<file path="src/rtl/jump_ctrl_if.sv">
// Instruction-in / jump-control-out bundle between the fetch datapath and jump_ctrl.
// master = datapath side (drives Instr and flag writes), slave = jump_ctrl.
interface jump_ctrl_if #(
  parameter int PCW  = 16,
  parameter int IW   = 9,
  parameter int CNTW = 16
);
  logic [IW-1:0]   Instr;
  logic            Instr_Valid;
  logic            Flag_We;
  logic            Flag_In;
  logic            For_Jump;
  logic            Back_Jump;
  logic [PCW-1:0]  Offset;
  logic            Halt;
  logic            Squash;
  logic [CNTW-1:0] Instr_Count;
  logic [CNTW-1:0] Jump_Count;

  modport master (
    output Instr, Instr_Valid, Flag_We, Flag_In,
    input  For_Jump, Back_Jump, Offset, Halt, Squash, Instr_Count, Jump_Count
  );

  modport slave (
    input  Instr, Instr_Valid, Flag_We, Flag_In,
    output For_Jump, Back_Jump, Offset, Halt, Squash, Instr_Count, Jump_Count
  );
endinterface

</file>
<file path="src/rtl/jump_ctrl.sv">
// Branch/halt decoder driving the PC's jump and freeze controls; outputs one cycle after decode.
// No backpressure: one instruction per cycle, bubbles via Instr_Valid, shadow slot squashed.
module jump_ctrl #(
  parameter int PCW  = 16,
  parameter int IW   = 9,
  parameter int CNTW = 16
) (
  input  logic       CLK,
  input  logic       Reset,
  jump_ctrl_if.slave bus
);

  typedef enum logic [1:0] {RUN, SHADOW, HALTED} state_t;

  state_t          state, state_nxt;
  logic            flag;
  logic            eff_flag;
  logic            is_branch;
  logic            is_halt;
  logic            taken;
  logic            decode;
  logic            fj_nxt;
  logic            bj_nxt;
  logic [PCW-1:0]  imm_ext;
  logic [PCW-1:0]  off_nxt;
  logic            for_jump_q;
  logic            back_jump_q;
  logic            halt_q;
  logic [PCW-1:0]  offset_q;
  logic [CNTW-1:0] icnt_q;
  logic [CNTW-1:0] jcnt_q;

  always_comb begin
    eff_flag  = bus.Flag_We ? bus.Flag_In : flag;
    is_branch = (bus.Instr[8:6] == 3'b111);
    is_halt   = (bus.Instr[8:0] == 9'd0);
    taken     = is_branch && (!bus.Instr[4] || eff_flag);
    decode    = (state == RUN) && bus.Instr_Valid;
    imm_ext   = PCW'(bus.Instr[3:0]);

    state_nxt = state;
    fj_nxt    = 1'b0;
    bj_nxt    = 1'b0;
    off_nxt   = '0;

    case (state)
      RUN: begin
        if (decode && taken) begin
          state_nxt = SHADOW;
          // PC has already advanced to N+1 when the pulse lands, so
          // forward needs d-1 and back needs d+1, with d = imm+1.
          if (bus.Instr[5]) begin
            bj_nxt  = 1'b1;
            off_nxt = imm_ext + PCW'(2);
          end else begin
            fj_nxt  = 1'b1;
            off_nxt = imm_ext;
          end
        end else if (decode && is_halt) begin
          state_nxt = HALTED;
        end
      end
      SHADOW:  state_nxt = RUN;
      HALTED:  state_nxt = HALTED;
      default: state_nxt = RUN;
    endcase
  end

  always_ff @(posedge CLK) begin
    if (Reset) begin
      state       <= RUN;
      flag        <= 1'b0;
      for_jump_q  <= 1'b0;
      back_jump_q <= 1'b0;
      offset_q    <= '0;
      halt_q      <= 1'b0;
      icnt_q      <= '0;
      jcnt_q      <= '0;
    end else begin
      state       <= state_nxt;
      for_jump_q  <= fj_nxt;
      back_jump_q <= bj_nxt;
      offset_q    <= off_nxt;
      halt_q      <= (state_nxt == HALTED);
      if (bus.Flag_We && (state != HALTED))
        flag <= bus.Flag_In;
      // Counters saturate rather than wrap so a long run never reads as short.
      if (bus.Instr_Valid && (state == RUN) && !(&icnt_q))
        icnt_q <= icnt_q + CNTW'(1);
      if (decode && taken && !(&jcnt_q))
        jcnt_q <= jcnt_q + CNTW'(1);
    end
  end

  assign bus.For_Jump    = for_jump_q;
  assign bus.Back_Jump   = back_jump_q;
  assign bus.Offset      = offset_q;
  assign bus.Halt        = halt_q;
  assign bus.Squash      = (state != RUN);
  assign bus.Instr_Count = icnt_q;
  assign bus.Jump_Count  = jcnt_q;

endmodule

</file>
<file path="src/flat_wrapper.sv">
// flat-port wrapper written by rule: the top's interface ports become plain ports
module jump_ctrl_flat 
#(
  parameter int PCW  = 16,
  parameter int IW   = 9,
  parameter int CNTW = 16
)
  (CLK, Reset, bus_Instr, bus_Instr_Valid, bus_Flag_We, bus_Flag_In, bus_For_Jump, bus_Back_Jump, bus_Offset, bus_Halt, bus_Squash, bus_Instr_Count, bus_Jump_Count);
  jump_ctrl_if #(.PCW(PCW), .IW(IW), .CNTW(CNTW)) bus_i ();
  input  logic CLK;
  input  logic Reset;
  input wire logic [$bits(bus_i.Instr)-1:0] bus_Instr;
  input wire logic [$bits(bus_i.Instr_Valid)-1:0] bus_Instr_Valid;
  input wire logic [$bits(bus_i.Flag_We)-1:0] bus_Flag_We;
  input wire logic [$bits(bus_i.Flag_In)-1:0] bus_Flag_In;
  output wire logic [$bits(bus_i.For_Jump)-1:0] bus_For_Jump;
  output wire logic [$bits(bus_i.Back_Jump)-1:0] bus_Back_Jump;
  output wire logic [$bits(bus_i.Offset)-1:0] bus_Offset;
  output wire logic [$bits(bus_i.Halt)-1:0] bus_Halt;
  output wire logic [$bits(bus_i.Squash)-1:0] bus_Squash;
  output wire logic [$bits(bus_i.Instr_Count)-1:0] bus_Instr_Count;
  output wire logic [$bits(bus_i.Jump_Count)-1:0] bus_Jump_Count;
  assign bus_i.Instr = bus_Instr;
  assign bus_i.Instr_Valid = bus_Instr_Valid;
  assign bus_i.Flag_We = bus_Flag_We;
  assign bus_i.Flag_In = bus_Flag_In;
  assign bus_For_Jump = bus_i.For_Jump;
  assign bus_Back_Jump = bus_i.Back_Jump;
  assign bus_Offset = bus_i.Offset;
  assign bus_Halt = bus_i.Halt;
  assign bus_Squash = bus_i.Squash;
  assign bus_Instr_Count = bus_i.Instr_Count;
  assign bus_Jump_Count = bus_i.Jump_Count;
  jump_ctrl #(.PCW(PCW), .IW(IW), .CNTW(CNTW)) u_core (.CLK(CLK), .Reset(Reset), .bus(bus_i));
endmodule
</file>
<file path="config.mk">
export PLATFORM = asap7
export DESIGN_NAME = jump_ctrl_flat
export DESIGN_NICKNAME = d
export VERILOG_FILES = /design/src/rtl/jump_ctrl_if.sv /design/src/rtl/jump_ctrl.sv /design/src/flat_wrapper.sv
export SDC_FILE = /design/constraint.sdc
export NUM_CORES = 1
export LEC_CHECK = 0
export BUFFER_PORTS_ARGS = -buffer_cell BUFx2_ASAP7_75t_R
export CAP_MARGIN = 15
export CORE_UTILIZATION = 53
export CORNER = TC
export DETAILED_ROUTE_END_ITERATION = 10
export PLACE_DENSITY = 0.81
export SLEW_MARGIN = 15
export SYNTH_ARGS = -nofsm -noshare
export SYNTH_HDL_FRONTEND = slang
export SYNTH_SLANG_ARGS = --single-unit
</file>
<file path="constraint.sdc">
# times in ps, capacitances in fF
create_clock -name CLK -period 335 [get_ports CLK]
set_input_delay 67 -clock CLK [delete_from_list [all_inputs] [get_ports CLK]]
set_output_delay 67 -clock CLK [all_outputs]
set_load 5 [all_outputs]
</file>
==> out/qor.yml <==
floorplanning:
  fp.dieH_um: 9.59
  dieArea_um2: 92.0
  initial_core_util: 0.555
  rows: 27
  core_um2: 55.1
  die_w_um: 9.59
  num_io_pins: 66
critical_path:
  critPathMostFrequentCell: "OR4x1"
  r2r-end: "u_core.bus.Instr_Count[15]"
  slowest_delay_ps: 67
  critPathBufInv: 0
  r2r_start: "u_core.bus.Instr_Count[2]"
  crit_path_start_kind: "flip-flop"
  worst-r2r-setup-slack_ps: 20
  critical_path.slowest_cell: "DFFHQNx1"
  path_delay_family: "simple AND/OR/NAND/NOR gates"
  cp_max_fo: 4
  worstSetupPathType: "flip-flop to flip-flop"
  cp.required_ps: 375
  critical_path_arrival_ps: 355
  crit_chain: "OR3x1, OR4x1, OR5x1, OR4x1, OR2x2, AOI21x1"
  reg2reg_depth: 6
  endpoint_kind: "flip-flop"
finish:
  drive_gt1_frac: 0.361
  register_area_um2: 12.2
  multi_input_area_um2: 14.7
  antenna_cells: 0
  fillCellCount: 326
  fin_util: 0.673
  syn2layout_area_growth_pct: 21.3
  final_area_um2: 37.1
  nets: 330
  instances_no_fill: 370
clock_tree:
  hold_buffers: 0
  cts.clk_slew.worst_paths_ps: 37
  cts.sinks: 42
  ctsResizeCount: 0
  clockBufferDepth: 2
  cts_tree: "built"
  numCtsBuffers: 5
  cts_setup_buffers: 0
  htree_levels: 2
  clk_latency_ps: 54
  ctsRootBufferMaster: "BUFx2"
outcome:
  status: "complete, no violations"
sta:
  final-hold-violation-count: 0
  period_needed_ps: 315
  slew_headroom: 0.783
  skew_ps: 5.79
  tns_ps: 0
  setup_viol: 0
  fin_hold_ws_ps: 25.8
  fin_crit_sh: 0.941
  setup_slack_ps: 19.9
  rsz0062_at_grt: "false"
  tightest_slew_ps: 69.4
  slew_violations: 0
  fmax_mhz: 3170
logic_synthesis:
  synth_largest_area_cell: "DFFHQNx1"
  yosysMostFrequentCell: "INVx1"
  netlist_top_cells_area: "DFFHQNx1 40%, AND3x1 6.6%, INVx1 6.4%"
  syn_area_um2: 30.6
  synth_commonest_cells: "45 x INVx1, 42 x DFFHQNx1, 23 x AND3x1, 16 x BUFx2, 16 x OR4x1"
  synth_warnings: 1
  syn-mean-instance-area_um2: 0.123
  synth_seq_cells: 42
  synth-async-reset-ratio: 0
  ys.flop_type: "DFFHQNx1"
  yosysSeqAreaShare: 0.401
  synth.distinct_cells: 27
  synth_top_area_frac: 0.401
  postSynthCellCount: 248
grt:
  m3_usage: 0.153
  track_usage: 0.0785
  grt_pass1_vias: 2152
  grt.busiest_layer: "M2"
  grt_max_degree: 14
  use_m4: 0.0342
  use_m2: 0.161
  grt-ovfl-total: 0
  grt_first_pass_wirelength_um: 922
placed_design:
  dp_cells: 363
  dp_slack_ps: 21.9
  dp_hpwl_um: 460
  globalplace.congestion: 0.516
  dpl_cell_area_um2: 36.3
  port_buffers: 54
hold_path:
  hold_end: "u_core.bus.Offset[4]"
  worstHoldStart: "bus_Instr[3]"
  hold_path_class: "primary input to flip-flop"
  holdPathStages: 2
routing:
  wirelength_um: 560
  vias: 2254
  drt-vias-per-instance: 6.09
  drc_errors: 0
  dr.pass1.iters: 3
  first_iter_violations: 21
  postRouteAntennaNets: 0
  wl_per_cell_um: 1.51
power_and_ir_drop:
  power.leakage_nw: 35.7
  totalPowerFinal_mw: 0.258
  irDropWorstVdd_mv: 2.31
  powerDensity_nw_per_um2: 6970
flow_run:
  drv_cap: 0
## worst max-delay path by stage
stage                         startpoint                         end  slack (ps)  cells after the start
6_report       u_core.bus.Instr_Count[2]  u_core.bus.Instr_Count[15]          20                      6
5_1_grt        u_core.bus.Instr_Count[2]  u_core.bus.Instr_Count[15]          12                      6
4_1_cts        u_core.bus.Instr_Count[2]  u_core.bus.Instr_Count[15]          21                      6
3_5_place_dp             bus_Instr_Valid  u_core.bus.Instr_Count[15]          22                      7
3_3_place_gp             bus_Instr_Valid  u_core.bus.Instr_Count[15]          24                      7
2_1_floorplan  u_core.bus.Instr_Count[5]  u_core.bus.Instr_Count[15]          12                      6
## power by group
part,switching (mW),internal (mW)
registers,0.000836,0.149
logic,0.0148,0.00832
clock network,0.0457,0.0402
## layout make-up
cell class,count,area share
Tap cell,54,0.0425
Sequential cell,42,0.330
Multi-Input combinational cell,141,0.396
Timing Repair Buffer,70,0.144
Clock buffer,7,0.0208
Inverter,45,0.0531
Tie cell,11,0.0130
## worst reg2reg max path, delay by kind of cell, from the launching register on
family / cells / stage delay [ps]
DFF: 1 / 67
AOI/OAI and AO/OA: 1 / 12
and+or+nand+nor: 5 / 222
## state kept, by name (all words and copies together) (netlist names)
signal,flops
u_core.bus.Offset,5
u_core.bus.Jump_Count,16
u_core.state,2
u_core.bus.Back_Jump,1
u_core.bus.For_Jump,1
u_core.flag,1
u_core.bus.Instr_Count,16
## cells by family after synthesis
| logic type | Yosys count | synth area share |
|---|---|---|
| AND/OR/NAND/NOR | 100 | 0.307 |
| XOR/XNOR | 9 | 0.0472 |
| buffers and inverters | 64 | 0.117 |
| flip-flops | 42 | 0.401 |
| AO/OA/AOI/OAI | 32 | 0.127 |
| other | 1 | 0.00143 |
## layer usage
layer / up-vias / routed length, um / share of wire
M7: - / 0 / 0
M6: 0 / 0 / 0
M5: 0 / 40 / 0.071
M4: 46 / 57 / 0.10
M3: 132 / 262 / 0.47
M2: 1144 / 200 / 0.36
M1: 932 / - / -
## layout by cell type, fill, tap and decap left out, types with 11 or more instances in the layout
cell type,instances
OR3x1,14
TIELOx1,11
BUFx2,59
NAND2x1,12
AND2x2,13
BUFx3,16
AND3x1,23
OR4x1,16
INVx1,45
DFFHQNx1,42
Power figures use the tool's default switching activity.
